`src/rtl/vm_vend_engine_pkg.sv`:
```
`default_nettype none
// ============================================================================
//  Module   : vm_vend_engine_pkg
//  Purpose  : Shared types for the vending core: event status codes and FSM states.
//  Revision : 1.0
// ============================================================================
package vm_vend_engine_pkg;

    typedef enum logic [2:0] {
        ST_OK         = 3'd0,
        ST_OVERFLOW   = 3'd1,
        ST_CREDIT_MAX = 3'd2,
        ST_SOLDOUT    = 3'd3,
        ST_LOW_CREDIT = 3'd4,
        ST_NO_CREDIT  = 3'd5,
        ST_BAD_ITEM   = 3'd6
    } status_t;

    typedef enum logic [1:0] {
        S_IDLE   = 2'd0,
        S_CREDIT = 2'd1,
        S_VEND   = 2'd2,
        S_CHANGE = 2'd3
    } vend_state_t;

endpackage
`default_nettype wire

```
`src/rtl/vm_stock_bank.sv`:
```
`default_nettype none
// ============================================================================
//  Module   : vm_stock_bank
//  Purpose  : Per-item stock/price register file with overflow-checked restock,
//             single-unit decrement, one read port and soldout flags.
//  Revision : 1.0
// ============================================================================
module vm_stock_bank #(
    parameter int N_ITEMS  = 8,
    parameter int STOCK_W  = 4,
    parameter int CREDIT_W = 16,
    localparam int IW      = $clog2(N_ITEMS)
) (
    input  logic                clk,
    input  logic                rst,
    input  logic                wr_en,
    input  logic [IW-1:0]       wr_item,
    input  logic [STOCK_W-1:0]  wr_count,
    input  logic [CREDIT_W-1:0] wr_price,
    output logic                wr_ovf,
    input  logic                dec_en,
    input  logic [IW-1:0]       dec_item,
    input  logic [IW-1:0]       rd_item,
    output logic [STOCK_W-1:0]  rd_stock,
    output logic [CREDIT_W-1:0] rd_price,
    output logic [N_ITEMS-1:0]  soldout
);

    logic [STOCK_W-1:0]  stock_q [N_ITEMS];
    logic [STOCK_W-1:0]  stock_d [N_ITEMS];
    logic [CREDIT_W-1:0] price_q [N_ITEMS];
    logic [CREDIT_W-1:0] price_d [N_ITEMS];
    logic [STOCK_W:0]    w_wr_sum;

    // A carry out of the stock width means the sum exceeds 2**STOCK_W-1.
    assign w_wr_sum = {1'b0, stock_q[wr_item]} + {1'b0, wr_count};
    assign wr_ovf   = w_wr_sum[STOCK_W];
    assign rd_stock = stock_q[rd_item];
    assign rd_price = price_q[rd_item];

    always_comb begin
        stock_d = stock_q;
        price_d = price_q;
        for (int i = 0; i < N_ITEMS; i++) begin
            if (wr_en && !wr_ovf && (wr_item == IW'(i))) begin
                stock_d[i] = w_wr_sum[STOCK_W-1:0];
                price_d[i] = wr_price;
            end
            if (dec_en && (dec_item == IW'(i)) && (stock_q[i] != '0)) begin
                stock_d[i] = stock_q[i] - 1'b1;
            end
        end
    end

    always_ff @(posedge clk) begin
        if (rst) begin
            for (int i = 0; i < N_ITEMS; i++) begin
                stock_q[i] <= '0;
                price_q[i] <= '0;
            end
        end else begin
            stock_q <= stock_d;
            price_q <= price_d;
        end
    end

    for (genvar g = 0; g < N_ITEMS; g++) begin : g_soldout
        assign soldout[g] = (stock_q[g] == '0);
    end

endmodule
`default_nettype wire

```
`src/rtl/vm_vend_engine.sv`:
```
`default_nettype none
// ============================================================================
//  Module   : vm_vend_engine
//  Purpose  : Vending core: coin credit, item selection, dispense and change FSM.
//  Revision : 1.0
// ============================================================================
module vm_vend_engine
    import vm_vend_engine_pkg::*;
#(
    parameter int N_ITEMS    = 8,
    parameter int STOCK_W    = 4,
    parameter int CREDIT_W   = 16,
    parameter int MAX_CREDIT = 1000,
    localparam int IW        = $clog2(N_ITEMS)
) (
    input  logic                clk,
    input  logic                rst,
    input  logic                coin_valid,
    input  logic [7:0]          coin_cents,
    output logic                coin_reject,
    input  logic                sel_valid,
    input  logic [IW-1:0]       sel_item,
    input  logic                cancel,
    input  logic                rs_valid,
    output logic                rs_ready,
    input  logic [IW-1:0]       rs_item,
    input  logic [STOCK_W-1:0]  rs_count,
    input  logic [CREDIT_W-1:0] rs_price,
    output logic                vend_valid,
    output logic [IW-1:0]       vend_item,
    output logic                change_valid,
    output logic [CREDIT_W-1:0] change_amt,
    output logic [CREDIT_W-1:0] credit,
    output status_t             status,
    output logic [N_ITEMS-1:0]  soldout
);

    localparam int C_SUM_W = CREDIT_W + 1;

    vend_state_t         state_q, state_d;
    logic [CREDIT_W-1:0] credit_q, credit_d;
    status_t             status_q, status_d;
    logic                coin_reject_q, coin_reject_d;
    logic [IW-1:0]       vend_item_q, vend_item_d;

    logic [C_SUM_W-1:0]  w_coin_sum;
    logic                w_coin_over;
    logic [CREDIT_W-1:0] w_remainder;
    logic                w_item_ok;
    logic                w_rs_fire;
    logic [IW-1:0]       w_rd_item;
    logic [STOCK_W-1:0]  w_rd_stock;
    logic [CREDIT_W-1:0] w_rd_price;
    logic                w_wr_ovf;

    if (2 ** IW == N_ITEMS) begin : g_item_pow2
        assign w_item_ok = 1'b1;
    end else begin : g_item_range
        assign w_item_ok = (int'(sel_item) < N_ITEMS);
    end

    assign w_coin_sum  = {1'b0, credit_q} + C_SUM_W'(coin_cents);
    assign w_coin_over = (w_coin_sum > C_SUM_W'(MAX_CREDIT));
    assign w_remainder = credit_q - w_rd_price;
    assign rs_ready    = (state_q == S_IDLE);
    assign w_rs_fire   = rs_valid && rs_ready;
    // While vending, the bank must keep pointing at the latched item.
    assign w_rd_item   = (state_q == S_VEND) ? vend_item_q : sel_item;

    vm_stock_bank #(
        .N_ITEMS  (N_ITEMS),
        .STOCK_W  (STOCK_W),
        .CREDIT_W (CREDIT_W)
    ) u_stock_bank (
        .clk      (clk),
        .rst      (rst),
        .wr_en    (w_rs_fire),
        .wr_item  (rs_item),
        .wr_count (rs_count),
        .wr_price (rs_price),
        .wr_ovf   (w_wr_ovf),
        .dec_en   (state_q == S_VEND),
        .dec_item (vend_item_q),
        .rd_item  (w_rd_item),
        .rd_stock (w_rd_stock),
        .rd_price (w_rd_price),
        .soldout  (soldout)
    );

    always_comb begin
        state_d       = state_q;
        credit_d      = credit_q;
        status_d      = status_q;
        coin_reject_d = 1'b0;
        vend_item_d   = vend_item_q;

        if (w_rs_fire) begin
            status_d = w_wr_ovf ? ST_OVERFLOW : ST_OK;
        end

        case (state_q)
            S_IDLE, S_CREDIT: begin
                // Priority cancel > coin > select; a coin lost to cancel is returned.
                if (cancel) begin
                    coin_reject_d = coin_valid;
                    if (state_q == S_CREDIT) begin
                        state_d = S_CHANGE;
                    end
                end else if (coin_valid) begin
                    if (w_coin_over) begin
                        coin_reject_d = 1'b1;
                        status_d      = ST_CREDIT_MAX;
                    end else begin
                        credit_d = w_coin_sum[CREDIT_W-1:0];
                        state_d  = S_CREDIT;
                    end
                end else if (sel_valid) begin
                    if (!w_item_ok) begin
                        status_d = ST_BAD_ITEM;
                    end else if (state_q == S_IDLE) begin
                        status_d = ST_NO_CREDIT;
                    end else if (w_rd_stock == '0) begin
                        status_d = ST_SOLDOUT;
                    end else if (credit_q < w_rd_price) begin
                        status_d = ST_LOW_CREDIT;
                    end else begin
                        vend_item_d = sel_item;
                        status_d    = ST_OK;
                        state_d     = S_VEND;
                    end
                end
            end
            S_VEND: begin
                coin_reject_d = coin_valid;
                credit_d      = w_remainder;
                state_d       = (w_remainder != '0) ? S_CHANGE : S_IDLE;
            end
            S_CHANGE: begin
                coin_reject_d = coin_valid;
                credit_d      = '0;
                state_d       = S_IDLE;
            end
            default: state_d = S_IDLE;
        endcase
    end

    always_ff @(posedge clk) begin
        if (rst) begin
            state_q       <= S_IDLE;
            credit_q      <= '0;
            status_q      <= ST_OK;
            coin_reject_q <= 1'b0;
            vend_item_q   <= '0;
        end else begin
            state_q       <= state_d;
            credit_q      <= credit_d;
            status_q      <= status_d;
            coin_reject_q <= coin_reject_d;
            vend_item_q   <= vend_item_d;
        end
    end

    assign coin_reject  = coin_reject_q;
    assign vend_valid   = (state_q == S_VEND);
    assign vend_item    = vend_item_q;
    assign change_valid = (state_q == S_CHANGE);
    assign change_amt   = change_valid ? credit_q : '0;
    assign credit       = credit_q;
    assign status       = status_q;

endmodule
`default_nettype wire
```
`config.mk`:
```
export PLATFORM = asap7
export DESIGN_NAME = vm_vend_engine
export DESIGN_NICKNAME = d
export VERILOG_FILES = /design/src/rtl/vm_vend_engine_pkg.sv /design/src/rtl/vm_stock_bank.sv /design/src/rtl/vm_vend_engine.sv
export SDC_FILE = /design/constraint.sdc
export NUM_CORES = 1
export LEC_CHECK = 0
export ABC_AREA = 1
export BUFFER_PORTS_ARGS = -buffer_cell BUFx2_ASAP7_75t_R
export CORE_MARGIN = 2
export CORE_UTILIZATION = 40
export CORNER = BC
export CTS_BUF_LIST = BUFx16f_ASAP7_75t_R
export DETAILED_ROUTE_END_ITERATION = 10
export GPL_TIMING_DRIVEN = 0
export MAX_ROUTING_LAYER = M5
export PLACE_DENSITY = 0.55
export SLEW_MARGIN = 15
export SYNTH_ARGS = -nofsm -noshare
export SYNTH_HDL_FRONTEND = slang
export SYNTH_SLANG_ARGS = --single-unit
```
`constraint.sdc`:
```
# times in ps, capacitances in fF
create_clock -name clk -period 541 [get_ports clk]
set_clock_uncertainty 10 [all_clocks]
set_input_delay 81.15 -clock clk [delete_from_list [all_inputs] [get_ports clk]]
set_output_delay 81.15 -clock clk [all_outputs]
set_load 1 [all_outputs]
```
`asap7_excerpts/config.mk`:
```
# Excerpt of asap7/config.mk
# The design's config.mk overrides what is set with ?=.
export DONT_USE_CELLS          = *x1p*_ASAP7* *xp*_ASAP7*
export DONT_USE_CELLS          += SDF* ICG*
export PLACE_DENSITY ?= 0.60
export MIN_ROUTING_LAYER       ?= M2
export MIN_CLK_ROUTING_LAYER   ?= M4
export MAX_ROUTING_LAYER       ?= M7
```
`asap7_excerpts/tech.lef`:
```
# Excerpt of asap7/lef/asap7_tech_1x_201209.lef
LAYER M2
  TYPE ROUTING ;
  DIRECTION HORIZONTAL ;
  WIDTH 0.018 ;
  PITCH 0.045 0.036 ;
END M2
LAYER M3
  TYPE ROUTING ;
  DIRECTION VERTICAL ;
  PITCH 0.036 ;
  WIDTH 0.018 ;
END M3
LAYER M4
  TYPE ROUTING ;
  DIRECTION HORIZONTAL ;
  PITCH 0.048 ;
  WIDTH 0.024 ;
END M4
LAYER M5
  TYPE ROUTING ;
  DIRECTION VERTICAL ;
  PITCH 0.048 ;
  WIDTH 0.024 ;
END M5
LAYER M6
  TYPE ROUTING ;
  DIRECTION HORIZONTAL ;
  PITCH 0.064 ;
  WIDTH 0.032 ;
END M6
LAYER M7
  TYPE ROUTING ;
  DIRECTION VERTICAL ;
  PITCH 0.064 ;
  WIDTH 0.032 ;
  TYPE ROUTING ;
  DIRECTION VERTICAL ;
END M7
# Excerpt of asap7/lef/asap7sc7p5t_28_R_1x_220121a.lef
SITE asap7sc7p5t
  CLASS CORE ;
  SIZE 0.054 BY 0.270 ;
END asap7sc7p5t
```
`asap7_excerpts/setRC.tcl`:
```
# Excerpt of asap7/setRC.tcl
# kohm/um and fF/um, for estimates until the routed wires are extracted.
set_layer_rc -layer M2 -resistance 4.62311E-02 -capacitance 1.84542E-01
set_layer_rc -layer M3 -resistance 3.63251E-02 -capacitance 1.53955E-01
set_layer_rc -layer M4 -resistance 2.03083E-02 -capacitance 1.89434E-01
set_layer_rc -layer M5 -resistance 1.93005E-02 -capacitance 1.71593E-01
set_layer_rc -layer M6 -resistance 1.18619E-02 -capacitance 1.76146E-01
set_layer_rc -layer M7 -resistance 1.25311E-02 -capacitance 1.47030E-01
set_wire_rc -signal -resistance 3.23151E-02 -capacitance 1.73323E-01
set_wire_rc -clock -resistance 5.13971E-02 -capacitance 1.44549E-01
```
`asap7_excerpts/cells.lib`:
```
/* An excerpt, not the whole library; the values are those that the flow read. It holds, for a
   selection of cell families, the type with the most instances after synthesis of the first run. It
   also covers part of the worst setup path after layout of the first run. Delay tables are given
   for some arcs of that path, cut to the rows and columns near its slews and loads. Of an arc's
   conditions, only those that set its delay on the path are kept. Units and nominal conditions, the
   same in each file, are given once. Everything else is left out. */
/* asap7/lib/NLDM/asap7sc7p5t_AO_RVT_FF_nldm_211120.lib.gz */
library (asap7sc7p5t_AO_RVT_FF_nldm_211120) {
  delay_model : table_lookup;
  capacitive_load_unit (1,ff);
  leakage_power_unit : "1pW";
  time_unit : "1ps";
  voltage_unit : "1V";
  nom_temperature : 0;
  nom_voltage : 0.77;
  operating_conditions (PVT_0P77V_0C) {
    process : 1;
    temperature : 0;
    voltage : 0.77;
  }
  lu_table_template (delay_template_7x7_x1) {
    variable_1 : input_net_transition;
    variable_2 : total_output_net_capacitance;
  }
  cell (AOI21x1_ASAP7_75t_R) {
    area : 0.11664;
    leakage_power () {
      value : 80.7926;
    }
    pin (Y) {
      direction : output;
      function : "(!A1 * !B) + (!A2 * !B)";
      max_capacitance : 23.04;
      timing () {
        related_pin : "A1";
        timing_sense : negative_unate;
        timing_type : combinational;
        cell_rise (delay_template_7x7_x1) {
          index_1 ("10, 20, 40");
          index_2 ("2.88, 5.76");
          values ( \
            "13.8955, 21.3279", \
            "16.1288, 23.6446", \
            "19.5889, 28.0893" \
          );
        }
      }
    }
    pin (A1) {
      direction : input;
      capacitance : 1.23979;
    }
    pin (A2) {
      direction : input;
      capacitance : 1.08977;
    }
    pin (B) {
      direction : input;
      capacitance : 1.24162;
    }
  }
}
/* asap7/lib/NLDM/asap7sc7p5t_INVBUF_RVT_FF_nldm_220122.lib.gz */
library (asap7sc7p5t_INVBUF_RVT_FF_nldm_211120) {
  cell (INVx1_ASAP7_75t_R) {
    area : 0.04374;
    leakage_power () {
      value : 32.6162;
    }
    pin (Y) {
      direction : output;
      function : "!A";
      max_capacitance : 46.08;
    }
    pin (A) {
      direction : input;
      capacitance : 0.683716;
    }
  }
}
/* asap7/lib/NLDM/asap7sc7p5t_OA_RVT_FF_nldm_211120.lib.gz */
library (asap7sc7p5t_OA_RVT_FF_nldm_211120) {
  lu_table_template (delay_template_7x7_x1) {
    variable_1 : input_net_transition;
    variable_2 : total_output_net_capacitance;
  }
  cell (OAI21x1_ASAP7_75t_R) {
    area : 0.11664;
    pin (Y) {
      direction : output;
      function : "(!A1 * !A2) + (!B)";
      max_capacitance : 46.08;
      timing () {
        related_pin : "A1";
        timing_sense : negative_unate;
        timing_type : combinational;
        cell_fall (delay_template_7x7_x1) {
          index_1 ("10, 20");
          index_2 ("1.44, 2.88, 5.76");
          values ( \
            "8.20331, 11.2231, 17.0461", \
            "9.48916, 12.9308, 18.9553" \
          );
        }
      }
    }
    pin (A1) {
      direction : input;
      capacitance : 1.23921;
    }
    pin (A2) {
      direction : input;
      capacitance : 1.07892;
    }
    pin (B) {
      direction : input;
      capacitance : 1.37889;
    }
  }
}
/* asap7/lib/NLDM/asap7sc7p5t_SIMPLE_RVT_FF_nldm_211120.lib.gz */
library (asap7sc7p5t_SIMPLE_RVT_FF_nldm_250407) {
  lu_table_template (delay_template_7x7) {
    variable_1 : input_net_transition;
    variable_2 : total_output_net_capacitance;
  }
  cell (FAx1_ASAP7_75t_R) {
    area : 0.20412;
    pin (CON) {
      direction : output;
      function : "(!A * !B) + (!A * !CI) + (!B * !CI)";
      max_capacitance : 46.08;
      timing () {
        related_pin : "B";
        timing_sense : negative_unate;
        timing_type : combinational;
        when : "(A * !CI)";
        cell_fall (delay_template_7x7) {
          index_1 ("20, 40");
          index_2 ("1.44, 2.88, 5.76");
          values ( \
            "19.5495, 25.5166, 37.1757", \
            "24.6017, 31.4497, 43.2832" \
          );
        }
      }
    }
    pin (SN) {
      direction : output;
      function : "(A * B * !CI) + (A * !B * CI) + (!A * B * CI) + (!A * !B * !CI)";
      max_capacitance : 46.08;
    }
    pin (A) {
      direction : input;
      capacitance : 2.04328;
    }
    pin (B) {
      direction : input;
      capacitance : 2.24198;
    }
    pin (CI) {
      direction : input;
      capacitance : 1.65129;
    }
  }
  cell (NAND2x1_ASAP7_75t_R) {
    area : 0.08748;
    cell_leakage_power : 73.0228;
    leakage_power () {
      value : 73.0228;
    }
    pin (Y) {
      direction : output;
      function : "(!A) + (!B)";
      max_capacitance : 46.08;
    }
    pin (A) {
      direction : input;
      capacitance : 1.07898;
    }
    pin (B) {
      direction : input;
      capacitance : 1.08055;
    }
  }
  cell (NAND3x2_ASAP7_75t_R) {
    area : 0.2916;
    pin (Y) {
      direction : output;
      function : "(!A) + (!B) + (!C)";
      max_capacitance : 92.16;
      timing () {
        related_pin : "C";
        timing_sense : negative_unate;
        timing_type : combinational;
        cell_rise (delay_template_7x7) {
          index_1 ("20, 40, 80");
          index_2 ("1.44, 2.88");
          values ( \
            "16.028, 18.1761", \
            "21.4927, 24.2158", \
            "29.5332, 33.115" \
          );
        }
      }
    }
    pin (A) {
      direction : input;
      capacitance : 2.8911;
    }
    pin (B) {
      direction : input;
      capacitance : 2.82094;
    }
    pin (C) {
      direction : input;
      capacitance : 2.6173;
    }
  }
  cell (NOR2x1_ASAP7_75t_R) {
    area : 0.08748;
    pin (Y) {
      direction : output;
      function : "(!A * !B)";
      max_capacitance : 46.08;
      timing () {
        related_pin : "B";
        timing_sense : negative_unate;
        timing_type : combinational;
        cell_rise (delay_template_7x7) {
          index_1 ("5, 10, 20, 40");
          index_2 ("0.72, 1.44");
          values ( \
            "5.97304, 7.93538", \
            "7.35075, 9.4301", \
            "9.11875, 11.9025", \
            "11.4874, 15.1058" \
          );
        }
      }
    }
    pin (A) {
      direction : input;
      capacitance : 1.08944;
    }
    pin (B) {
      direction : input;
      capacitance : 1.10419;
    }
  }
  cell (XOR2x2_ASAP7_75t_R) {
    area : 0.16038;
    pin (Y) {
      direction : output;
      function : "(A * !B) + (!A * B)";
      max_capacitance : 92.16;
      timing () {
        related_pin : "A";
        timing_sense : non_unate;
        timing_type : combinational;
        cell_rise (delay_template_7x7) {
          index_1 ("10, 20, 40");
          index_2 ("1.44, 2.88, 5.76");
          values ( \
            "24.9618, 27.5928, 32.0635", \
            "27.5547, 30.1879, 34.6614", \
            "31.3886, 34.001, 38.463" \
          );
        }
      }
    }
    pin (A) {
      direction : input;
      capacitance : 0.995826;
    }
    pin (B) {
      direction : input;
      capacitance : 1.08174;
    }
  }
}
```
## The excerpt's cells in the synthesized netlist of the first run

Cells by type:

| cell type | number | total area (um2) |
|---|---|---|
| INVx1 | 236 | 10.323 |
| NAND2x1 | 195 | 17.059 |
| AOI21x1 | 187 | 21.812 |
| NOR2x1 | 179 | 15.659 |
| OAI21x1 | 174 | 20.295 |
| XOR2x2 | 20 | 3.208 |
| FAx1 | 6 | 1.225 |
| NAND3x2 | 2 | 0.583 |
| other types (32) | 875 | 125.213 |
| all cells | 1,874 | 215.376 |

## Slew, load and delay along the final worst setup path of the first run

Extracted parasitics: loads include the wires, and delays are computed at the effective capacitance, not at the whole load.

- Kind: flip-flop to flip-flop
- Clock arrival at the launching flip-flop: 52.7 ps

Arc by arc:

| cell type | timing arc | edge in and out | input wire delay (ps) | input slew (ps) | output load (fF) | cell delay (ps) |
|---|---|---|---|---|---|---|
| DFFHQNx1 | CLK -> QN | rise -> fall | 0.0 | 14.1 | 8.34 | 59.2 |
| BUFx3 | A -> Y | fall -> fall | 0.6 | 53.0 | 10.78 | 32.0 |
| NAND3x2 | C -> Y | fall -> rise | 1.3 | 23.7 | 2.32 | 18.4 |
| NAND2x2 | B -> Y | rise -> fall | 0.2 | 19.9 | 14.31 | 19.8 |
| BUFx6f | A -> Y | fall -> fall | 5.9 | 44.0 | 16.95 | 24.8 |
| BUFx4f | A -> Y | fall -> fall | 0.9 | 21.3 | 15.98 | 22.9 |
| AOI21x1 | B -> Y | fall -> rise | 7.2 | 34.0 | 1.38 | 16.4 |
| OAI21x1 | A1 -> Y | rise -> fall | 0.2 | 19.4 | 4.29 | 15.4 |
| NAND2x1 | A -> Y | fall -> rise | 0.8 | 32.4 | 2.39 | 20.9 |
| FAx1 | B -> CON | rise -> fall | 0.2 | 24.3 | 4.58 | 33.4 |
| NAND3x1 | C -> Y | fall -> rise | 0.5 | 58.0 | 3.68 | 35.7 |
| AOI21x1 | A2 -> Y | rise -> fall | 0.9 | 41.0 | 2.37 | 14.8 |
| AOI21x1 | A2 -> Y | fall -> rise | 0.2 | 20.1 | 2.75 | 16.3 |
| XOR2x2 | A -> Y | rise -> rise | 0.2 | 25.6 | 3.11 | 31.4 |
| NOR3x1 | C -> Y | rise -> fall | 0.5 | 14.3 | 1.75 | 14.9 |
| NAND2x1 | A -> Y | fall -> rise | 0.3 | 17.9 | 1.15 | 13.1 |
| NOR2x1 | B -> Y | rise -> fall | 0.0 | 14.1 | 1.27 | 9.5 |
| AOI21x1 | A1 -> Y | fall -> rise | 0.1 | 12.7 | 2.90 | 14.3 |
| OAI21x1 | A2 -> Y | rise -> fall | 0.6 | 29.1 | 1.16 | 10.4 |
| NOR2x1 | B -> Y | fall -> rise | 0.1 | 13.5 | 0.78 | 8.1 |

- Arrival time: 504.8 ps
- Data required time: 570.2 ps
- Slack: 65.4 ps

==> impl_metrics.py, run 1 <==
metrics = {
    "routing": {
        "m4_length_microns": 675,
        "antenna_left": 0,
        "wl_m3_mm": 3.087,
        "wl_per_cell_microns": 3.088,
        "dr.pass1.iters": 4,
        "drtIter0Drc": 246,
        "top_layer": "M5",
        "viasPerCell": 7.997,
        "vias": 17298,
        "drt-total-wl_mm": 6.679,
        "drc": 0,
        "drt-m2-wl_mm": 2.802,
    },
    "final_layout": {
        "design_area_sq_um": 235.1,
        "antenna_cells": 0,
        "drive_gt1_share_pct": 29.90,
        "final_common_cell": "INVx1",
        "layout_common_cells": "236 x INVx1, 195 x NAND2x1, 187 x AOI21x1",
        "fin_nets": 2026,
        "synthToLayoutAreaGrowth_pct": 9.166,
    },
    "sta": {
        "grt_setup_unrepaired": "no",
        "maxSlewViolCount": 0,
        "period_minus_slack_ps": 475.6,
        "finalHoldViolCount": 0,
        "slew_headroom_pct": 46.77,
        "tightestPinTransition_ps": 170.3,
        "setup_viol": 0,
        "max_freq_ghz": 2.102,
        "fin_setup_tns_ps": 0,
        "fin_crit_sh_pct": 87.92,
    },
    "power_and_ir_drop": {
        "peakVddDrop_uv": 3385,
        "powerDensity_nw_per_um2": 10020,
        "p_leak_nw": 156.4,
    },
    "outcome": {
        "status": "complete, no violations",
    },
    "clocking": {
        "path_clk_slew_ps": 14,
        "insertion_delay_ps": 54,
        "cts_buffers": 17,
        "cts_tree": "done",
        "clock_sinks": 185,
        "cts_root_buf": "BUFx16f",
        "cts_htree_levels": 4,
        "clockBufferDepth": 2,
        "ctsHoldBuffers": 0,
        "cts_resized": 0,
        "cts_setup_buffers": 0,
    },
    "floorplanning": {
        "coreArea_sq_um": 530.4,
        "rows": 85,
        "dieArea_sq_um": 740.1,
        "die_y_microns": 27.20,
        "io-pin-count": 90,
        "start_util_pct": 40.60,
        "die_w_microns": 27.20,
    },
    "yosys": {
        "yosys_warnings": 1,
        "synth_fp_nets": 1920,
        "yosys.area_share.adder_pct": 0.6905,
        "synth-simple-area-share_pct": 24.47,
        "netlist.area_leader.share_pct": 25.05,
        "yosysSeqAreaShare_pct": 25.05,
        "synth_comb_area_leader": "compound AO/OA/AOI/OAI gates",
        "synth_compound_area_share_pct": 37.79,
        "yosysTopAreaCell": "DFFHQNx1",
        "synthTopCellsByArea": "DFFHQNx1 25%, AOI21x1 10%, OAI21x1 9.4%, NAND2x1 7.9%, NOR2x1 7.3%",
        "yosysUniqueCellTypes": 40,
        "syn_area_sq_um": 215.4,
        "synthCells": 1874,
        "ys_ff_latch": 185,
        "avgSynthCellArea_sq_um": 0.1149,
        "synthXorXnorAreaFrac_pct": 1.943,
    },
    "placed_design": {
        "portBuffers": 87,
        "place_congestion": 0.7112,
        "placed_area_sq_um": 226.7,
        "hpwl_mm": 5.321,
    },
    "run": {
        "cap_violations": 0,
    },
    "global_route": {
        "grt_pass1_wl_mm": 9.534,
        "grt_max_degree": 19,
        "grt.total_usage_pct": 14.07,
        "grt_pass1_vias": 14820,
        "grt_overflow": 0,
    },
    "worst_setup_path": {
        "arrival_ps": 505,
        "crit_fanout": 10,
        "cp-start-kind": "flip-flop",
        "worstPathRequired_ps": 570,
        "critPathKind": "flip-flop to flip-flop",
        "crit_path_end_kind": "flip-flop",
    },
    "worst_hold_path": {
        "hold_class": "flip-flop to flip-flop",
    },
}
==> synth_stat cells, drive strengths merged <==
cell type  count
AND2          79
AND3          49
AO21         111
AO22          19
AO221          4
AO32           5
AOI21        187
AOI211         1
AOI22          4
AOI221         2
BUF          114
DFFHQN       185
FA             6
INV          247
MAJ            2
NAND2        207
NAND3         26
NOR2         185
NOR3           6
OA21         133
OA211         87
OA22           3
OAI21        174
OAI22          4
OR2            3
OR3            1
OR4            4
XNOR2          5
XOR2          21
==> state kept, by name (all words and copies together), names as in the netlist <==
name / flops
coin_reject: 1
credit: 16
state_q: 2
status: 3
u_stock_bank.price_q: 128
u_stock_bank.stock_q: 32
vend_item: 3
==> power by group <==
| group | total [W] | internal, W | switching [W] | leakage, nW |
|---|---|---|---|---|
| Combinational | 0.00113 | 0.000428 | 0.000704 | 118 |
| Clock | 0.000625 | 0.000358 | 0.000267 | 7.68 |
| Sequential | 0.000600 | 0.000571 | 0.0000293 | 30.4 |
==> logic make-up (layout without fill, tap and decap cells) <==
| family | after synthesis | in the layout |
|---|---|---|
| adders and majority gates | 8 | 8 |
| buffers and inverters | 361 | 480 |
| and+or+nand+nor | 560 | 560 |
| DFF | 185 | 185 |
| AOI/OAI and AO/OA | 734 | 734 |
| xor gates and xnor gates | 26 | 26 |
==> path summary, 6_finish.rpt <==
kind	start	end	slack, ps	depth (start not counted)
worst max-delay path	state_q[0]	state_q[1]	65	19
worst min-delay path	u_stock_bank.price_q[50]	u_stock_bank.price_q[50]	33	1
worst max register to register	state_q[0]	state_q[1]	65	19
worst min register to register	u_stock_bank.price_q[50]	u_stock_bank.price_q[50]	33	1
==> cell type report <==
cell class | count | area, sq um
fillers | 2817 | 295.3
multi-input cells | 1328 | 139.7
flip-flops and latches | 185 | 53.95
inverters | 247 | 11.07
plain buffers | 114 | 10.61
clock buffers | 20 | 6.415
repair buffers | 87 | 6.342
well taps | 170 | 4.957
clock inverters | 12 | 2.027
==> metal layers <==
layer  vias to the layer above  GRT usage [%]
M4                          96          3.484
M1                        6435              -
M6                           0              -
M5                           0          1.693
M2                        9743          26.67
M7                           -              -
M3                        1024          20.72
==> metrics by stage <==
step	total power, W	setup WS [ps]	hold slack, ps	cells	util, %
after floorplan	0.001575	109.6	26.25	1874	-
after global placement	0.001744	44.45	32.15	2131	42.74
after detailed placement	0.001748	41.47	32.28	2131	42.74
after CTS	0.002360	67.51	32.55	2163	44.33
after global routing	0.002426	51.76	33.34	2163	44.33
final	0.002357	65.35	32.73	2163	44.33
==> critical path: stages, from the launching register on <==
cell and delay (ps):
DFFHQNx1 59, BUFx3 32, NAND3x2 18, NAND2x2 20, BUFx6f 25, BUFx4f 23, AOI21x1 16, OAI21x1 15
NAND2x1 21, FAx1 33, NAND3x1 36, AOI21x1 15, AOI21x1 16, XOR2x2 31, NOR3x1 15, NAND2x1 13
NOR2x1 9, AOI21x1 14, OAI21x1 10, NOR2x1 8
No activity file was read; power rests on OpenSTA's default activity.
==> run 2, diff against run 1 <==
--- a/config.mk
+++ b/config.mk
@@ -7,5 +7,4 @@
 export LEC_CHECK = 0
 export ABC_AREA = 1
-export BUFFER_PORTS_ARGS = -buffer_cell BUFx2_ASAP7_75t_R
 export CORE_MARGIN = 2
 export CORE_UTILIZATION = 40
@@ -13,7 +12,9 @@
 export CTS_BUF_LIST = BUFx16f_ASAP7_75t_R
 export DETAILED_ROUTE_END_ITERATION = 10
+export DONT_BUFFER_PORTS = 1
 export GPL_TIMING_DRIVEN = 0
 export MAX_ROUTING_LAYER = M5
-export PLACE_DENSITY = 0.55
+export PLACE_DENSITY = 0.54
+export SETUP_SLACK_MARGIN = 30.0
 export SLEW_MARGIN = 15
 export SYNTH_ARGS = -nofsm -noshare
==> constraint.sdc (replaced) <==
# times in ps, capacitances in fF
create_clock -name clk -period 541 [get_ports clk]
set_clock_uncertainty 10 [all_clocks]
set_input_delay 54.1 -clock clk [delete_from_list [all_inputs] [get_ports clk]]
set_output_delay 54.1 -clock clk [all_outputs]
set_load 1 [all_outputs]
==> run 2 against run 1 <==
  * Global-route usage up 0.074 points
  * Sequential cell count is the same
  * Sequential power about the same
  * Final cell count down 3.2%
  * Total power fell by 1.8%
  * Sequential share of layout area is 0.54 points higher
  * Count of clock-buffer cells in the layout fell by 1
  * Non-clock buffer count is 70 lower
  * Combinational power about the same
  * Via count decreased by 2.3%
==> impl_metrics.py, run 2 (same netlist as run 1, synthesis figures left out) <==
metrics = {
    "outcome": {
        "status": "complete, no violations",
    },
    "run": {
        "cap_violations": 0,
    },
    "sta": {
        "period_minus_slack_ps": 477.0,
        "max_freq_ghz": 2.097,
        "maxSlewViolCount": 0,
        "setup_viol": 0,
        "fin_setup_tns_ps": 0,
        "slew_headroom_pct": 45.18,
        "finalHoldViolCount": 0,
        "grt_setup_unrepaired": "no",
        "tightestPinTransition_ps": 175.4,
        "fin_crit_sh_pct": 88.16,
    },
    "global_route": {
        "grt_overflow": 0,
        "grt.total_usage_pct": 14.15,
        "grt_pass1_wl_mm": 9.524,
        "grt_pass1_vias": 14385,
        "grt_max_degree": 19,
    },
    "worst_setup_path": {
        "cp-start-kind": "flip-flop",
        "cp_common_cell": "AOI21x1",
        "arrival_ps": 504,
        "crit_end": "state_q[0]",
        "worstPathRequired_ps": 569,
        "crit_path_start": "state_q[0]",
        "crit_fanout": 10,
        "r2r-end": "state_q[0]",
        "critPathKind": "flip-flop to flip-flop",
        "reg2reg_depth": 19,
        "r2r_start": "state_q[0]",
        "crit_path_end_kind": "flip-flop",
        "slowest_stage": "DFFHQNx1",
        "slowest_delay_ps": 59,
        "reg2reg_slack_ps": 64,
        "path_cells": "BUFx3, NAND3x2, NAND2x2, BUFx6f, BUFx4f, AOI21x1, OAI21x1, NAND2x1, FAx1, NAND3x1, AOI21x1, AOI21x1, XOR2x2, NOR3x1, NAND2x1, NOR2x1, AOI21x1, OAI21x1, AOI21x1",
    },
    "floorplanning": {
        "die_w_microns": 27.20,
        "io-pin-count": 90,
        "start_util_pct": 40.60,
        "rows": 85,
        "dieArea_sq_um": 740.1,
        "die_y_microns": 27.20,
        "coreArea_sq_um": 530.4,
    },
    "routing": {
        "dr.pass1.iters": 4,
        "viasPerCell": 8.072,
        "drtIter0Drc": 280,
        "wl_m3_mm": 3.040,
        "m4_length_microns": 720,
        "drt-total-wl_mm": 6.707,
        "vias": 16895,
        "drc": 0,
        "wl_per_cell_microns": 3.204,
        "antenna_left": 0,
        "drt-m2-wl_mm": 2.791,
    },
    "final_layout": {
        "drive_gt1_share_pct": 27.35,
        "n_fill_cell": 2823,
        "multi_input_area_sq_um": 139.7,
        "largest_reg_flops": 128,
        "final_util_pct": 43.31,
        "antenna_cells": 0,
        "synthToLayoutAreaGrowth_pct": 6.668,
        "layout_common_cells": "236 x INVx1, 195 x NAND2x1, 187 x AOI21x1",
        "seq_area_sq_um": 53.95,
        "top_register": "u_stock_bank.price_q",
        "final_common_cell": "INVx1",
        "fin_nets": 1956,
    },
    "clocking": {
        "cts_resized": 0,
        "ctsHoldBuffers": 17,
        "cts_tree": "done",
        "clockBufferDepth": 2,
        "clock_sinks": 185,
        "insertion_delay_ps": 52,
        "path_clk_slew_ps": 12,
        "cts_htree_levels": 4,
        "cts_setup_buffers": 0,
        "cts_root_buf": "BUFx16f",
        "cts_buffers": 17,
    },
    "power_and_ir_drop": {
        "total_power_w": 0.002314,
        "peakVddDrop_uv": 3211,
        "p_leak_nw": 151.9,
        "powerDensity_nw_per_um2": 10070,
    },
    "placed_design": {
        "portBuffers": 0,
        "hpwl_mm": 5.301,
        "place_congestion": 0.6889,
    },
    "worst_hold_path": {
        "holdPathStages": 1,
        "min-delay-start": "rs_price[13]",
        "hold_class": "input port to flip-flop",
    },
}
run 2: cell count changes in the layout (fill, tap and decap cells not counted), sizes merged:
cell,previous run,this run
BUF,221,150
INV,256,257
run 2: area by class of cell:
cell class | instances | area share (%)
Multi-Input combinational cell | 1328 | 60.83
Timing Repair Buffer | 17 | 0.5394
Inverter | 247 | 4.817
Clock buffer | 19 | 2.653
Sequential cell | 185 | 23.48
Tap cell | 170 | 2.158
Clock inverter | 13 | 0.9012
Buffer | 114 | 4.620
run 2: worst min-delay path by stage:
stage                                 to  slack [ps]
6_report       u_stock_bank.price_q[125]           3
5_1_grt        u_stock_bank.price_q[125]         0.5
4_1_cts                      coin_reject         0.3
3_5_place_dp    u_stock_bank.price_q[50]          32
3_3_place_gp    u_stock_bank.price_q[50]          31
2_1_floorplan   u_stock_bank.price_q[50]          26
run 2: metal layers:
layer / track usage (%) / up-vias / part of all wire [%]
M3: 20.29 / 972 / 45
M1: - / 6296 / -
M7: - / - / 0
M2: 26.74 / 9530 / 42
M6: - / 0 / 0
M4: 3.792 / 97 / 11
M5: 2.178 / 0 / 2.3
run 2: critical path, delay by kind of cell, from the launching register on:
family	cells	cell delay (ps)
buffers and inverters	3	82
flip-flops	1	59
AO/OA/AOI/OAI	7	96
XOR/XNOR	1	31
adder cells (fa/ha/maj)	1	33
AND/OR/NAND/NOR	7	130
run 2: power by group:
group / internal (W) / leakage [nW] / total, W / switching [W]
Combinational: 0.000411 / 114 / 0.00111 / 0.000695
Clock: 0.000342 / 7.42 / 0.000607 / 0.000265
Sequential: 0.000571 / 30.4 / 0.000601 / 0.0000292
Total: 0.00132 / 152 / 0.00231 / 0.000989
run 2: per-stage QoR:
| stage | cells | cell area, sq um | setup slack (ps) | hold slack (ps) |
|---|---|---|---|---|
| final | 2093 | 229.7 | 64.03 | 2.893 |
| after global routing | 2093 | 229.7 | 50.00 | 0.5417 |
| after CTS | 2093 | 229.7 | 70.93 | 0.3127 |
| after detailed placement | 2044 | 220.3 | 71.55 | 31.63 |
| after global placement | 2044 | 220.3 | 71.78 | 31.26 |
| after floorplan | 1874 | 215.4 | 131.7 | 26.25 |
